==> src/rtl/jt7759_rom_buf_if.sv <==
// rtl/jt7759_rom_buf_if.sv - controller byte port and memory word port of the JT7759 ROM buffer
interface jt7759_rom_buf_if;
  logic        rom_cs;
  logic [16:0] rom_addr;
  logic [7:0]  rom_data;
  logic        rom_ok;
  logic        mem_cs;
  logic [15:0] mem_addr;
  logic [15:0] mem_data;
  logic        mem_ok;

  modport slave (
    input  rom_cs, rom_addr, mem_data, mem_ok,
    output rom_data, rom_ok, mem_cs, mem_addr
  );

  modport master (
    output rom_cs, rom_addr, mem_data, mem_ok,
    input  rom_data, rom_ok, mem_cs, mem_addr
  );
endinterface

==> src/rtl/jt7759_rom_buf.sv <==
// rtl/jt7759_rom_buf.sv - two-line word cache with sequential prefetch for the JT7759 ROM port
module jt7759_rom_buf (
  input  logic            clk,
  input  logic            rst_n,
  input  logic            flush,
  jt7759_rom_buf_if.slave bus
);
  typedef enum logic [1:0] {ST_IDLE, ST_FETCH, ST_PREFETCH} state_t;

  state_t      state_q;
  logic [1:0]  valid_q;
  logic [15:0] tag_q  [2];
  logic [15:0] data_q [2];
  logic        lru_q;
  logic        vic_q;
  logic        flushed_q;
  logic [7:0]  rom_data_q;
  logic        rom_ok_q;
  logic        mem_cs_q;
  logic [15:0] mem_addr_q;

  logic [15:0] wa;
  logic [15:0] nwa;
  logic [1:0]  live;
  logic [1:0]  hit_vec;
  logic [1:0]  next_vec;
  logic        hit;
  logic        hit_line;
  logic        next_cached;
  logic        fill_keep;
  logic [15:0] hit_word;
  logic [7:0]  rom_data_d;
  logic        lru_d;

  assign wa  = bus.rom_addr[16:1];
  assign nwa = wa + 16'd1;

  always_comb begin
    // a flush hides both lines already in the cycle it is raised
    live = valid_q & ~{2{flush}};
    hit_vec  = 2'b00;
    next_vec = 2'b00;
    for (int i = 0; i < 2; i++) begin
      hit_vec[i]  = live[i] && (tag_q[i] == wa);
      next_vec[i] = live[i] && (tag_q[i] == nwa);
    end
    hit         = |hit_vec;
    hit_line    = ~hit_vec[0];
    next_cached = |next_vec;
    hit_word    = data_q[hit_line];
    rom_data_d  = bus.rom_addr[0] ? hit_word[15:8] : hit_word[7:0];
    lru_d       = (bus.rom_cs && hit) ? ~hit_line : lru_q;
    fill_keep   = bus.mem_ok && !flush && !flushed_q;
  end

  assign bus.rom_data = rom_data_q;
  assign bus.rom_ok   = rom_ok_q;
  assign bus.mem_cs   = mem_cs_q;
  assign bus.mem_addr = mem_addr_q;

  always_ff @(posedge clk or negedge rst_n) begin
    if (!rst_n) begin
      state_q    <= ST_IDLE;
      valid_q    <= 2'b00;
      tag_q[0]   <= '0;
      tag_q[1]   <= '0;
      data_q[0]  <= '0;
      data_q[1]  <= '0;
      lru_q      <= 1'b0;
      vic_q      <= 1'b0;
      flushed_q  <= 1'b0;
      rom_data_q <= '0;
      rom_ok_q   <= 1'b0;
      mem_cs_q   <= 1'b0;
      mem_addr_q <= '0;
    end else begin
      rom_ok_q <= bus.rom_cs & hit;
      if (hit) rom_data_q <= rom_data_d;
      lru_q <= lru_d;
      if (flush) valid_q <= 2'b00;
      case (state_q)
        ST_IDLE: begin
          if (bus.rom_cs && (!hit || !next_cached)) begin
            mem_cs_q  <= 1'b1;
            flushed_q <= 1'b0;
            if (!hit) begin
              state_q    <= ST_FETCH;
              mem_addr_q <= wa;
              vic_q      <= lru_q;
            end else begin
              // never evict the line the controller is reading from
              state_q    <= ST_PREFETCH;
              mem_addr_q <= nwa;
              vic_q      <= ~hit_line;
            end
          end
        end
        default: begin
          if (flush) flushed_q <= 1'b1;
          if (bus.mem_ok) begin
            state_q  <= ST_IDLE;
            mem_cs_q <= 1'b0;
            if (fill_keep) begin
              valid_q[vic_q] <= 1'b1;
              tag_q[vic_q]   <= mem_addr_q;
              data_q[vic_q]  <= bus.mem_data;
              if (state_q == ST_FETCH) lru_q <= ~vic_q;
            end
          end
        end
      endcase
    end
  end
endmodule

==> src/flat_wrapper.sv <==
// flat-port wrapper written by rule: the top's interface ports become plain ports
module jt7759_rom_buf_flat 
  (clk, rst_n, flush, bus_rom_cs, bus_rom_addr, bus_mem_data, bus_mem_ok, bus_rom_data, bus_rom_ok, bus_mem_cs, bus_mem_addr);
  jt7759_rom_buf_if bus_i ();
  input  logic clk;
  input  logic rst_n;
  input  logic flush;
  input wire logic [$bits(bus_i.rom_cs)-1:0] bus_rom_cs;
  input wire logic [$bits(bus_i.rom_addr)-1:0] bus_rom_addr;
  input wire logic [$bits(bus_i.mem_data)-1:0] bus_mem_data;
  input wire logic [$bits(bus_i.mem_ok)-1:0] bus_mem_ok;
  output wire logic [$bits(bus_i.rom_data)-1:0] bus_rom_data;
  output wire logic [$bits(bus_i.rom_ok)-1:0] bus_rom_ok;
  output wire logic [$bits(bus_i.mem_cs)-1:0] bus_mem_cs;
  output wire logic [$bits(bus_i.mem_addr)-1:0] bus_mem_addr;
  assign bus_i.rom_cs = bus_rom_cs;
  assign bus_i.rom_addr = bus_rom_addr;
  assign bus_i.mem_data = bus_mem_data;
  assign bus_i.mem_ok = bus_mem_ok;
  assign bus_rom_data = bus_i.rom_data;
  assign bus_rom_ok = bus_i.rom_ok;
  assign bus_mem_cs = bus_i.mem_cs;
  assign bus_mem_addr = bus_i.mem_addr;
  jt7759_rom_buf u_core (.clk(clk), .rst_n(rst_n), .flush(flush), .bus(bus_i));
endmodule
==> config.mk <==
export PLATFORM = ihp-sg13g2
export DESIGN_NAME = jt7759_rom_buf_flat
export DESIGN_NICKNAME = d
export VERILOG_FILES = /design/src/rtl/jt7759_rom_buf_if.sv /design/src/rtl/jt7759_rom_buf.sv /design/src/flat_wrapper.sv
export SDC_FILE = /design/constraint.sdc
export NUM_CORES = 1
export LEC_CHECK = 0
export BUFFER_PORTS_ARGS = -buffer_cell sg13g2_buf_2
export CAP_MARGIN = 20
export CORE_ASPECT_RATIO = 0.7
export CORE_UTILIZATION = 59
export DETAILED_ROUTE_END_ITERATION = 8
export PLACE_DENSITY = 0.92
export SETUP_SLACK_MARGIN = 0.15
export SKIP_LAST_GASP = 1
export SYNTH_ARGS = -nofsm -noshare
export SYNTH_HDL_FRONTEND = slang
export SYNTH_SLANG_ARGS = --single-unit
==> constraint.sdc <==
create_clock -name clk -period 2.7 [get_ports clk]
set_input_delay 0.54 -clock clk [delete_from_list [all_inputs] [get_ports clk]]
set_output_delay 0.54 -clock clk [all_outputs]
set_load 0.02 [all_outputs]
==> ihp-sg13g2_excerpts/config.mk <==
# Excerpt of ihp-sg13g2/config.mk
# The design's config.mk overrides what is set with ?=.
export DONT_USE_CELLS += \
sg13g2_lgcp_1 \
sg13g2_sighold \
sg13g2_slgcp_1 \
sg13g2_dfrbp_2
export MIN_ROUTING_LAYER    ?= Metal2
export MAX_ROUTING_LAYER    ?= Metal5
==> ihp-sg13g2_excerpts/tech.lef <==
# Excerpt of ihp-sg13g2/lef/sg13g2_tech.lef
LAYER Metal1
  TYPE ROUTING ;
  DIRECTION HORIZONTAL ;
  PITCH 0.42 ;
  WIDTH 0.16 ;
END Metal1
LAYER Metal2
  TYPE ROUTING ;
  DIRECTION VERTICAL ;
  PITCH 0.48 ;
  WIDTH 0.20 ;
END Metal2
LAYER Metal3
  TYPE ROUTING ;
  DIRECTION HORIZONTAL ;
  PITCH 0.42 ;
  WIDTH 0.20 ;
END Metal3
LAYER Metal4
  TYPE ROUTING ;
  DIRECTION VERTICAL ;
  PITCH 0.48 ;
  WIDTH 0.20 ;
END Metal4
LAYER Metal5
  TYPE ROUTING ;
  DIRECTION HORIZONTAL ;
  PITCH 0.42 ;
  WIDTH 0.20 ;
END Metal5
# Excerpt of ihp-sg13g2/lef/sg13g2_stdcell.lef
SITE CoreSite
  CLASS CORE ;
  SIZE 0.48 BY 3.78 ;
END CoreSite
==> ihp-sg13g2_excerpts/setRC.tcl <==
# Excerpt of ihp-sg13g2/setRC.tcl
# Resistance in kohm and capacitance in pF, per um of wire. Final timing uses extracted values instead.
set_layer_rc -layer Metal2 -resistance 2.53519E-03 -capacitance 1.69121E-04
set_layer_rc -layer Metal3 -resistance 1.54329E-03 -capacitance 1.82832E-04
set_layer_rc -layer Metal4 -resistance 6.31424E-04 -capacitance 1.66454E-04
set_layer_rc -layer Metal5 -resistance 6.84051E-04 -capacitance 8.57431E-05
set_wire_rc -signal -resistance 2.07259E-03 -capacitance 1.73072E-04
set_wire_rc -clock -resistance 2.48603E-03 -capacitance 1.44812E-04
==> ihp-sg13g2_excerpts/cells.lib <==
/* Parts of the Liberty data used for synthesis and timing (excerpt, values as in the source).
   Cells: for some kinds of gate, the type with the most instances after synthesis (run 1). Some
   cells of the worst setup path after layout (run 1) are included. Some of that path's arcs have
   their delay table, with only the index points near the path's slews and loads. Of an arc's
   conditions, only those that set its delay on the path are kept. Other cells, attributes and
   tables are omitted. */
/* ihp-sg13g2/lib/sg13g2_stdcell_typ_1p20V_25C.lib */
library (sg13g2_stdcell_typ_1p20V_25C) {
  delay_model : table_lookup;
  capacitive_load_unit (1,pf);
  leakage_power_unit : "1pW";
  time_unit : "1ns";
  voltage_unit : "1V";
  nom_temperature : 25;
  nom_voltage : 1.2;
  operating_conditions (sg13g2_stdcell_typ_1p20V_25C) {
    process : 1;
    temperature : 25;
    voltage : 1.2;
  }
  lu_table_template (TIMING_DELAY_7x7ds1) {
    variable_1 : input_net_transition;
    variable_2 : total_output_net_capacitance;
  }
  cell (sg13g2_and2_1) {
    area : 9.072;
    pin (X) {
      direction : "output";
      function : "(A*B)";
      max_capacitance : 0.3;
      timing () {
        related_pin : "B";
        timing_sense : positive_unate;
        timing_type : combinational;
        cell_fall (TIMING_DELAY_7x7ds1) {
          index_1 ("0.0966, 0.174, 0.3294");
          index_2 ("0.001, 0.0234");
          values ( \
            "0.0973659, 0.155017", \
            "0.120862, 0.179861", \
            "0.154212, 0.216689" \
          );
        }
      }
    }
    pin (A) {
      direction : "input";
      capacitance : 0.00254256;
    }
    pin (B) {
      direction : "input";
      capacitance : 0.00253612;
    }
  }
  cell (sg13g2_buf_2) {
    area : 9.072;
    pin (X) {
      direction : "output";
      function : "A";
      max_capacitance : 0.6;
      timing () {
        related_pin : "A";
        timing_sense : positive_unate;
        timing_type : combinational;
        cell_rise (TIMING_DELAY_7x7ds1) {
          index_1 ("0.0186, 0.0966, 0.174");
          index_2 ("0.001, 0.0468, 0.078, 0.1296");
          values ( \
            "0.0560683, 0.126202, 0.169967, 0.241918", \
            "0.0935084, 0.164723, 0.20844, 0.280341", \
            "0.117733, 0.190429, 0.234213, 0.306203" \
          );
        }
      }
    }
    pin (A) {
      direction : "input";
      capacitance : 0.00261926;
    }
  }
  cell (sg13g2_dfrbpq_1) {
    area : 48.9888;
    cell_leakage_power : 510.516;
    pin (Q) {
      direction : "output";
      function : "IQ";
      max_capacitance : 0.3;
    }
    pin (CLK) {
      direction : "input";
      capacitance : 0.00276968;
    }
    pin (D) {
      direction : "input";
      capacitance : 0.00141962;
    }
    pin (RESET_B) {
      direction : "input";
      capacitance : 0.00508666;
    }
    ff (IQ,IQN) {
      clear : "RESET_B'";
      clocked_on : "CLK";
      next_state : "D";
    }
  }
  cell (sg13g2_mux2_1) {
    area : 18.144;
    cell_leakage_power : 246.339;
    pin (X) {
      direction : "output";
      function : "(!S*A0)+(S*A1)";
      max_capacitance : 0.3;
      timing () {
        related_pin : "S";
        timing_sense : negative_unate;
        timing_type : combinational;
        when : "(A0 * !A1)";
        cell_fall (TIMING_DELAY_7x7ds1) {
          index_1 ("0.0186, 0.0966, 0.174");
          index_2 ("0.001, 0.0234");
          values ( \
            "0.138607, 0.204684", \
            "0.171992, 0.237997", \
            "0.193266, 0.259153" \
          );
        }
      }
    }
    pin (A0) {
      direction : "input";
      capacitance : 0.00278055;
    }
    pin (A1) {
      direction : "input";
      capacitance : 0.00288461;
    }
    pin (S) {
      direction : "input";
      capacitance : 0.00505031;
    }
  }
  cell (sg13g2_nand2_1) {
    area : 7.2576;
    cell_leakage_power : 81.2456;
    pin (Y) {
      direction : "output";
      function : "!(A*B)";
      max_capacitance : 0.3;
    }
    pin (A) {
      direction : "input";
      capacitance : 0.00288593;
    }
    pin (B) {
      direction : "input";
      capacitance : 0.00297812;
    }
  }
  cell (sg13g2_nand3_1) {
    area : 9.072;
    pin (Y) {
      direction : "output";
      function : "!(A*B*C)";
      max_capacitance : 0.3;
      timing () {
        related_pin : "A";
        timing_sense : negative_unate;
        timing_type : combinational;
        cell_fall (TIMING_DELAY_7x7ds1) {
          index_1 ("0.174, 0.3294");
          index_2 ("0.001, 0.0234");
          values ( \
            "0.0856332, 0.252329", \
            "0.108146, 0.311207" \
          );
        }
      }
    }
    pin (A) {
      direction : "input";
      capacitance : 0.00287977;
    }
    pin (B) {
      direction : "input";
      capacitance : 0.00300949;
    }
    pin (C) {
      direction : "input";
      capacitance : 0.00297917;
    }
  }
  cell (sg13g2_xnor2_1) {
    area : 14.5152;
    cell_leakage_power : 194.767;
    pin (Y) {
      direction : "output";
      function : "!(A^B)";
      max_capacitance : 0.3;
    }
    pin (A) {
      direction : "input";
      capacitance : 0.00562179;
    }
    pin (B) {
      direction : "input";
      capacitance : 0.00508831;
    }
  }
}
**Use of the excerpt's cells after synthesis (run 1)**

Cells by type:

| cell type | count | area (µm²) |
|---|---|---|
| dfrbpq_1 | 97 | 4,751.9 |
| mux2_1 | 90 | 1,633.0 |
| xnor2_1 | 37 | 537.1 |
| nand2_1 | 23 | 166.9 |
| and2_1 | 12 | 108.9 |
| nand3_1 | 12 | 108.9 |
| buf_2 | 6 | 54.4 |
| types not in the excerpt (26) | 213 | 2,625.2 |
| all cells | 490 | 9,986.3 |

**Worst setup path after layout (run 1), arc by arc**

Loads are pin plus wire capacitance. Wire resistance can move a delay away from a plain table lookup.

- Path kind: input to register
- Arrival at the input port: 0.5400 ns

Arc by arc:

| cell type | timing arc | edges | wire delay to the input (ns) | slew at the input (ns) | output load (pF) | arc delay (ns) | arrival at the output (ns) |
|---|---|---|---|---|---|---|---|
| buf_2 | A->X | rise->rise | 0.0001 | 0.0001 | 0.0175 | 0.0722 | 0.6122 |
| buf_1 | A->X | rise->rise | 0.0002 | 0.0450 | 0.0454 | 0.1877 | 0.8001 |
| xor2_1 | A->X | rise->fall | 0.0008 | 0.1896 | 0.0143 | 0.1658 | 0.9666 |
| or4_1 | B->X | fall->fall | 0.0002 | 0.1162 | 0.0050 | 0.2284 | 1.1952 |
| nor3_1 | C->Y | fall->rise | 0.0000 | 0.0478 | 0.0193 | 0.2294 | 1.4246 |
| nand3_1 | A->Y | rise->fall | 0.0002 | 0.2728 | 0.0166 | 0.2318 | 1.6566 |
| and2_1 | B->X | fall->fall | 0.0001 | 0.1954 | 0.0080 | 0.1439 | 1.8006 |
| o21ai_1 | A1->Y | fall->rise | 0.0000 | 0.0388 | 0.0093 | 0.1326 | 1.9333 |
| buf_2 | A->X | rise->rise | 0.0001 | 0.1294 | 0.0548 | 0.1863 | 2.1197 |
| buf_2 | A->X | rise->rise | 0.0009 | 0.1186 | 0.0597 | 0.1895 | 2.3101 |
| mux2_1 | S->X | rise->fall | 0.0004 | 0.1283 | 0.0055 | 0.1940 | 2.5045 |

- Arrival time: 2.5045 ns
- Data required time: 2.8753 ns
- Slack: 0.3707 ns

==> results.json, run 1 <==
{
  "status": "complete, but fails checks",
  "violations": "fanout limit",
  "yosys_warnings": 1,
  "path_delay_family": "simple AND/OR/NAND/NOR gates",
  "rsz0062_at_grt": "no",
  "drt_pass1_iterations": 5,
  "syn_nets": 528,
  "tightest_slew_ns": 0.325,
  "final_cell_count_no_fill": 593,
  "holdCritStartpoint": "u_core.bus.rom_data[0]",
  "cts.path.max_buffers": 2,
  "cpMaxStageDelayCell": "or4_1",
  "synth_xor_area_share_pct": 8.58,
  "design.die.area_mm2": 0.0274,
  "max-cap-violations": 0,
  "numCtsBuffers": 17,
  "crit_top_cell": "buf_2",
  "synth_seq_cells": 97,
  "htreeDepth": 4,
  "timing.fmax_mhz": 429,
  "p_leak_nw": 409,
  "num_vias": 4261,
  "layout_commonest_cell": "dfrbpq_1",
  "die_x_um": 191,
  "synth_cell_types": 33,
  "postCtsHoldBufs": 0,
  "syn-mean-instance-area_um2": 20.4,
  "die_h_um": 144,
  "dp_hpwl_um": 15000,
  "cp.arrival_ns": 2.50,
  "grt_antenna_before_repair": 0,
  "clk_pin_slew_worst_paths_ns": 0.03,
  "final_hold_viol_count": 0,
  "placed_cells": 561,
  "ios": 64,
  "grt_max_degree": 17,
  "drtIter0Drc": 398,
  "syn-cell-area_mm2": 0.00999,
  "crit_chain": "buf_2, buf_1, xor2_1, or4_1, nor3_1, nand3_1, and2_1, o21ai_1, buf_2, buf_2, mux2_1",
  "wl_per_cell_um": 33.3,
  "placed_area_mm2": 0.0104,
  "num_rows": 28,
  "clk_latency_ns": 0.30,
  "slowest_delay_ns": 0.23,
  "tns_ns": 0,
  "cts.sinks": 97,
  "crit_buf_inv": 4,
  "yosys.area_share.simple_pct": 14.6,
  "ys_seq_area_share_pct": 47.6,
  "layout.nets": 618,
  "grt_usage_pct": 10.1,
  "final_area_mm2": 0.0112,
  "synthToLayoutAreaGrowth_pct": 12.5,
  "period_needed_ns": 2.33,
  "synth_mux_area_share_pct": 19.4,
  "ctsRootBufferMaster": "buf_8",
  "cp-end-kind": "flop",
  "mostFrequentLayoutCells": "dfrbpq_1 (97), mux2_1 (90), buf_2 (66)",
  "min_path_type": "flop to flop",
  "port_buffers": 63,
  "routabilityCongestion": 0.515,
  "cts-resized-gates": 0,
  "synth_ff_type": "dfrbpq_1",
  "drive_gt1_share_pct": 14.5,
  "cts_setup_buffers": 0,
  "drv_fanout": 1,
  "slew_headroom_pct": 87.0,
  "crit_fanout": 8,
  "syn_inst": 490,
  "crit_path_start": "bus_rom_addr[6]",
  "vdd_drop_max_mv": 5.74,
  "grt_remaining_overflow": 0,
  "required_ns": 2.88,
  "drc": 0,
  "crit_path_start_kind": "input port",
  "setup_viol": 0,
  "synth_comb_area_leader": "multiplexers",
  "routed_wirelength_um": 19800,
  "powerDensity_mw_per_mm2": 480,
  "grt_pass1_wl_um": 30900,
  "grt_pass1_vias": 4387,
  "core_region_area_mm2": 0.0164,
  "fin_crit_sh_pct": 86.3,
  "rr_startpoint": "u_core.tag_q[2]",
  "num_tap_cells": 0,
  "clock_skew_ns": 0.00922,
  "ant_nets": 0,
  "cts_tree": "built",
  "antenna_cells": 0,
  "critical_path_class": "input port to flop",
  "initial_core_util_pct": 60.9,
  "via_per_inst": 7.19,
  "synth-compound-area-share_pct": 4.18,
  "slew_viol_final": 0
}
registers in the layout (all words and copies together) (netlist names):
signal,cells
u_core.bus.mem_addr,16
u_core.bus.mem_cs,1
u_core.bus.rom_data,8
u_core.bus.rom_ok,1
u_core.data_q,32
u_core.flushed_q,1
u_core.lru_q,1
u_core.state_q,2
u_core.tag_q,32
u_core.valid_q,2
u_core.vic_q,1
through the flow:
step	hold slack [ns]	setup slack [ns]	utilization, %	power [W]
2_1_floorplan	0.278	0.634	-	0.00368
3_3_place_gp	0.291	0.264	63.4	0.00394
3_5_place_dp	0.306	0.199	63.4	0.00402
4_1_cts	0.315	0.456	68.4	0.00539
5_1_grt	0.330	0.257	68.4	0.00560
6_report	0.315	0.371	68.4	0.00539
cell usage after synthesis, types with 7 or more instances:
library cell  count  area, µm²
nand3b_1          7       88.9
o21ai_1          17        154
xnor2_1          37        537
dfrbpq_1         97       4750
nor2b_1           8       72.6
and2_1           12        109
nand2_1          23        167
buf_1            18        131
and4_1            8        116
a21oi_1          11       99.8
nor3_1            8       72.6
nor4_1            7       76.2
nand3_1          12        109
mux2_1           90       1630
inv_1            13       70.8
nand4_1          14        152
mux4_1            8        305
nand2b_1         17        154
xor2_1           22        319
power by group:
| part | internal (W) | switching, W |
|---|---|---|
| clock | 0.000903 | 0.000447 |
| sequential | 0.00267 | 0.000296 |
| combinational | 0.000586 | 0.000488 |
| total | 0.00416 | 0.00123 |
worst paths after layout:
path	end	slack, ns	cells after the start
setup / recovery	u_core.bus.mem_addr[6]	0.37	11
hold / removal	u_core.bus.rom_data[0]	0.32	1
setup reg to reg	u_core.bus.mem_addr[6]	0.65	10
hold reg to reg	u_core.bus.rom_data[0]	0.32	1
max in group asynchronous	u_core.tag_q[6]	1.50	4
min in group asynchronous	u_core.data_q[22]	0.49	1
per-layer routing:
layer   track usage [%]  wire [µm]  vias to the layer above
Metal1                -          -                     2018
Metal2             25.5       9540                     2002
Metal4                0       1030                       12
Metal5                0        129                        -
Metal3             16.0       9060                      229
cell type report:
| type | instances | area (µm²) |
|---|---|---|
| clock inverter | 15 | 81.6 |
| inverter | 13 | 70.8 |
| clock buffer | 17 | 749 |
| sequential | 97 | 4750 |
| multi-input combinational | 343 | 4670 |
| timing repair buffer | 108 | 904 |
| fill | 718 | 5180 |
kinds of logic (layout without fill, tap and decap cells):
logic type,Yosys count,count (layout)
AND/OR/NAND/NOR,145,145
buffers and inverters,50,153
AO/OA/AOI/OAI,41,41
flip-flops,97,97
multiplexers,98,98
XOR/XNOR,59,59
worst reg2reg max path, stage by stage (launching register included):
cell      delay (ns)
dfrbpq_1        0.20
xnor2_1         0.24
and4_1          0.23
o21ai_1         0.11
a221oi_1        0.16
and4_1          0.18
a22oi_1         0.09
o21ai_1         0.15
buf_2           0.19
buf_2           0.19
mux2_1          0.19
Power figures use the tool's default switching activity.
==> run 2, diff against run 1 <==
- CORE_ASPECT_RATIO: 0.7 -> 1.5
==> run 2 against run 1 <==
Net effect:
- the run still ends with fanout limit unresolved
- combinational power about the same
- sequential power is essentially flat
- clock-buffer cell count unchanged
- worst setup slack better by 0.11 ns
- non-clock buffer count rose by 6
- clock power about the same
- largest power group unchanged
- total power decreased by 0.56%
- final cell count grew 1.0%
- routed wire length fell by 4.7%
- critical path depth stayed put
- cell area rose by 0.44%
==> results.json, run 2 (synthesis results as in run 1) <==
{
  "ctsRootBufferMaster": "buf_8",
  "grt_pass1_wl_um": 29400,
  "path_delay_family": "simple AND/OR/NAND/NOR gates",
  "cts.path.max_buffers": 2,
  "numCtsBuffers": 17,
  "dp_hpwl_um": 14800,
  "clock_skew_ns": 0.00557,
  "required_ns": 2.87,
  "drc": 0,
  "crit_buf_inv": 3,
  "p_sw_w": 0.00120,
  "htreeDepth": 4,
  "cts_tree": "built",
  "crit_chain": "buf_2, buf_1, nand2_2, nor4_2, xnor2_1, a221oi_1, nor4_2, a22oi_1, o21ai_1, buf_1, mux2_1",
  "drv_fanout": 1,
  "layout.nets": 624,
  "cts.sinks": 97,
  "crit_path_start": "bus_rom_addr[4]",
  "layout_commonest_cell": "dfrbpq_1",
  "ios": 64,
  "cts_setup_buffers": 0,
  "grt_usage_pct": 9.63,
  "slowest_delay_ns": 0.29,
  "pwr-share-comb_pct": 19.9,
  "routabilityCongestion": 0.550,
  "vdd_drop_max_mv": 3.66,
  "slew_viol_final": 0,
  "num_rows": 41,
  "dr.max_layer_used": "Metal4",
  "metal4_length_um": 1530,
  "port_buffers": 63,
  "via_per_inst": 7.03,
  "wl_metal2_um": 10300,
  "cts-resized-gates": 0,
  "design.die.area_mm2": 0.0274,
  "grt_max_degree": 17,
  "period_needed_ns": 2.22,
  "slew_headroom_pct": 84.4,
  "routed_wirelength_um": 18800,
  "final_cell_count_no_fill": 599,
  "postCtsHoldBufs": 0,
  "die_x_um": 141,
  "die_h_um": 194,
  "setup_viol": 0,
  "cp.arrival_ns": 2.40,
  "clockPowerShare_pct": 25.0,
  "powerDensity_mw_per_mm2": 475,
  "clk_pin_slew_worst_paths_ns": 0.03,
  "status": "complete, but fails checks",
  "clk_latency_ns": 0.29,
  "critical_path_class": "input port to flop",
  "grt_remaining_overflow": 0,
  "p_leak_nw": 411,
  "num-fill-cells": 668,
  "wl_metal3_um": 6990,
  "endpoint": "u_core.bus.mem_addr[13]",
  "num_tap_cells": 0,
  "crit_path_start_kind": "input port",
  "cpMaxStageDelayCell": "nor4_2",
  "mostFrequentLayoutCells": "dfrbpq_1 (97), mux2_1 (90), buf_2 (69)",
  "final_hold_viol_count": 0,
  "switching_share_pct": 22.4,
  "ant_nets": 0,
  "p_int_w": 0.00416,
  "drt_pass1_iterations": 5,
  "cp.depth": 11,
  "grt_pass1_vias": 4178,
  "cp-end-kind": "flop",
  "synthToLayoutAreaGrowth_pct": 13.0,
  "tightest_slew_ns": 0.391,
  "final_area_mm2": 0.0113,
  "rsz0062_at_grt": "no",
  "seqPwrFrac_pct": 55.1,
  "timing.fmax_mhz": 450,
  "tns_ns": 0,
  "rr_endpoint": "u_core.bus.mem_addr[14]",
  "initial_core_util_pct": 61.0,
  "rr_startpoint": "u_core.tag_q[24]",
  "violations": "fanout limit",
  "min_path_type": "flop to flop",
  "fin_crit_sh_pct": 82.3,
  "placed_area_mm2": 0.0104,
  "wl_per_cell_um": 31.5,
  "num_vias": 4211,
  "rrSetupSlack_ns": 0.73,
  "drtIter0Drc": 347,
  "max-cap-violations": 0,
  "antenna_cells": 0,
  "placed_cells": 567,
  "drive_gt1_share_pct": 14.9,
  "core_region_area_mm2": 0.0164,
  "crit_fanout": 8,
  "grt_antenna_before_repair": 0,
  "reg2regPathDepth": 9
}
[run 2: worst min path at each step]
stage                                  from                end  slack, ns  cells after the start
after detailed placement  u_core.bus.mem_cs  u_core.bus.mem_cs       0.30                      2
after global routing      u_core.bus.mem_cs  u_core.bus.mem_cs       0.33                      2
after global placement    u_core.state_q[0]  u_core.state_q[0]       0.30                      2
after CTS                 u_core.bus.mem_cs  u_core.bus.mem_cs       0.31                      2
after floorplan           u_core.valid_q[1]  u_core.valid_q[1]       0.28                      2
final                     u_core.bus.mem_cs  u_core.bus.mem_cs       0.30                      2
[run 2: worst reg2reg max path, stage by stage (launching register included)]
cell	delay [ns]
dfrbpq_1	0.26
xnor2_1	0.19
nor2b_1	0.15
nand4_1	0.14
or4_1	0.29
nand2_1	0.19
buf_2	0.19
nand4_1	0.19
xnor2_1	0.14
mux2_1	0.11
[run 2: layout make-up]
class	count	area, µm²	share of cell area [%]
clock buffer	17	749	6.64
clock inverter	15	81.6	0.724
inverter	13	70.8	0.627
multi-input combinational	343	4670	41.4
sequential	97	4750	42.1
timing repair buffer	114	953	8.44
[run 2: metrics by stage]
step	hold WS [ns]	setup slack (ns)	power, W	utilization, %
2_1_floorplan	0.278	0.634	0.00368	-
5_1_grt	0.329	0.360	0.00556	68.9
3_5_place_dp	0.296	0.244	0.00401	63.8
3_3_place_gp	0.297	0.274	0.00395	63.8
4_1_cts	0.306	0.544	0.00537	68.9
6_report	0.304	0.478	0.00536	68.9
[run 2: power by group through the flow]
stage | Clock [W] | Sequential [W] | Combinational [W]
CTS | 0.00135 | 0.00295 | 0.00106
finish | 0.00134 | 0.00295 | 0.00107
floorplan | 0 | 0.00290 | 0.000788
global route | 0.00140 | 0.00300 | 0.00115
detailed placement | 0 | 0.00297 | 0.00105
global placement | 0 | 0.00294 | 0.00101
[run 2: per-layer routing]
| layer | up-vias | global-route usage (%) |
|---|---|---|
| Metal5 | - | 0 |
| Metal4 | 0 | 0.782 |
| Metal3 | 203 | 12.5 |
| Metal2 | 1977 | 27.1 |
| Metal1 | 2031 | - |
==> run 3, diff against run 2 <==
- CORE_UTILIZATION: 59 -> 53
- PLACE_DENSITY: 0.92 -> 0.88
- clock period: 2.7 -> 2 ns (I/O delays scaled with it)
==> run 3 against run 2 <==
Net effect:
- the run still ends with fanout limit unresolved
- combinational power is 46% higher
- total power is 37% higher
- non-clock buffer count is 87 higher
- cell area is 8.2% higher
- die area is 8.8% higher
- register-to-register slack worse by 0.46 ns
- critical endpoint is now u_core.bus.mem_addr[3]
- largest cell class unchanged
- highest routed layer unchanged
==> results.json, run 3 (synthesis results as in run 1) <==
{
  "crit_buf_inv": 3,
  "core_region_area_mm2": 0.0185,
  "dp_hpwl_um": 15900,
  "die_h_um": 203,
  "port_buffers": 63,
  "crit_chain": "buf_2, and4_1, nand4_1, buf_2, xnor2_1, o21ai_1, a21o_1, a22oi_1, o21ai_1, buf_4, mux2_1",
  "seqPwrFrac_pct": 54.2,
  "grt_pass1_wl_um": 31400,
  "num-fill-cells": 822,
  "num_tap_cells": 0,
  "cts.path.max_buffers": 2,
  "synthToLayoutAreaGrowth_pct": 22.3,
  "clk_latency_ns": 0.30,
  "grt_pass1_vias": 4541,
  "min_path_type": "input port to flop",
  "p_sw_w": 0.00167,
  "setup_viol": 0,
  "crit_path_start_kind": "input port",
  "clockPowerShare_pct": 24.6,
  "clock_skew_ns": 0.00604,
  "violations": "fanout limit",
  "cp-end-kind": "flop",
  "clk_pin_slew_worst_paths_ns": 0.03,
  "drc": 0,
  "grt_antenna_before_repair": 0,
  "ios": 64,
  "p_leak_nw": 495,
  "p_int_w": 0.00571,
  "max-cap-violations": 0,
  "drive_gt1_share_pct": 17.3,
  "routed_wirelength_um": 20200,
  "holdWs_ns": 0.301,
  "cpMaxStageDelayCell": "and4_1",
  "mostFrequentLayoutCells": "buf_1 (108), dfrbpq_1 (97), mux2_1 (90)",
  "postCtsHoldBufs": 0,
  "wl_per_cell_um": 29.5,
  "rsz0062_at_grt": "yes",
  "cts.sinks": 97,
  "numCtsBuffers": 17,
  "drtIter0Drc": 343,
  "drt_pass1_iterations": 5,
  "layout_commonest_cell": "buf_1",
  "design.die.area_mm2": 0.0299,
  "period_needed_ns": 1.80,
  "required_ns": 2.18,
  "switching_share_pct": 22.6,
  "ant_nets": 0,
  "grt_max_degree": 17,
  "routabilityCongestion": 0.489,
  "post-route-util_pct": 65.9,
  "timing.fmax_mhz": 556,
  "fin_crit_sh_pct": 89.9,
  "vdd_drop_max_mv": 7.03,
  "grt_remaining_overflow": 0,
  "crit_fanout": 8,
  "final_hold_viol_count": 0,
  "critical_path_class": "input port to flop",
  "num_rows": 44,
  "ctsRootBufferMaster": "buf_8",
  "tightest_slew_ns": 0.261,
  "antenna_cells": 0,
  "slew_headroom_pct": 89.6,
  "htreeDepth": 4,
  "layout.nets": 711,
  "via_per_inst": 6.57,
  "die_x_um": 147,
  "num_vias": 4508,
  "drv_fanout": 1,
  "cts_tree": "built",
  "pwr-share-comb_pct": 21.2,
  "grt_usage_pct": 9.35,
  "status": "complete, but fails checks",
  "initial_core_util_pct": 53.9,
  "path_delay_family": "compound AO/OA/AOI/OAI gates",
  "slowest_delay_ns": 0.25,
  "powerDensity_mw_per_mm2": 604,
  "cp.arrival_ns": 1.98,
  "slew_viol_final": 0
}
==> run 3: layer usage <==
metal	vias up	GRT usage, %	routed length (µm)
Metal3	234	12.1	7410
Metal1	2208	-	-
Metal4	0	1.35	1780
Metal5	-	0	0
Metal2	2066	25.6	11100
==> run 3: metrics by stage <==
stage	setup slack (ns)	instance area, µm²	power [W]	TNS, ns	std cells
global route	0.0776	12200	0.00767	0	686
floorplan	0.0861	10100	0.00498	0	490
global placement	-0.145	11100	0.00540	-2.77	635
CTS	0.172	11900	0.00734	0	668
detailed placement	-0.191	11100	0.00550	-3.57	636
finish	0.202	12200	0.00737	0	686
==> run 3: layout make-up <==
class | instances | area [µm²] | area share [%]
Clock buffer | 17 | 749 | 6.14
Sequential cell | 97 | 4750 | 38.9
Multi-Input combinational cell | 343 | 4710 | 38.6
Clock inverter | 15 | 81.6 | 0.669
Inverter | 13 | 70.8 | 0.580
Timing Repair Buffer | 201 | 1840 | 15.1
==> run 3: power groups by stage <==
stage | clock, W | sequential, W | combinational (W)
4_1_cts | 0.00183 | 0.00400 | 0.00151
3_3_place_gp | 0 | 0.00397 | 0.00144
2_1_floorplan | 0 | 0.00391 | 0.00107
5_1_grt | 0.00191 | 0.00407 | 0.00170
6_report | 0.00181 | 0.00400 | 0.00156
3_5_place_dp | 0 | 0.00402 | 0.00148
==> run 3: path summary, 6_finish.rpt <==
check / to / slack, ns / cells after the start / startpoint
min: u_core.data_q[1] / 0.30 / 2 / bus_mem_data[1]
max: u_core.bus.mem_addr[3] / 0.20 / 11 / bus_rom_addr[7]
max in group asynchronous: u_core.tag_q[2] / 1.08 / 4 / rst_n
min in group asynchronous: u_core.data_q[2] / 0.35 / 1 / rst_n
min reg2reg: u_core.bus.mem_cs / 0.31 / 2 / u_core.bus.mem_cs
max reg2reg: u_core.bus.mem_addr[3] / 0.27 / 9 / u_core.tag_q[16]
==> run 3: worst register-to-register path, stage delays in order, from the launching register on <==
cell,delay [ns]
dfrbpq_1,0.18
xnor2_1,0.12
or2_1,0.12
or4_1,0.20
or4_1,0.24
nor4_2,0.10
a22oi_1,0.12
o21ai_1,0.18
buf_4,0.18
mux2_1,0.18
==> run 3: repair_timing <==
item / 4_1_cts / 5_1_grt
endpoints found under the hold margin: 0 / 0
setup buffers: 0 / 18
cloned: 0 / 0
setup endpoints to repair: 9 / 27
pin swaps: 1 / 21
resized for setup: 2 / 18
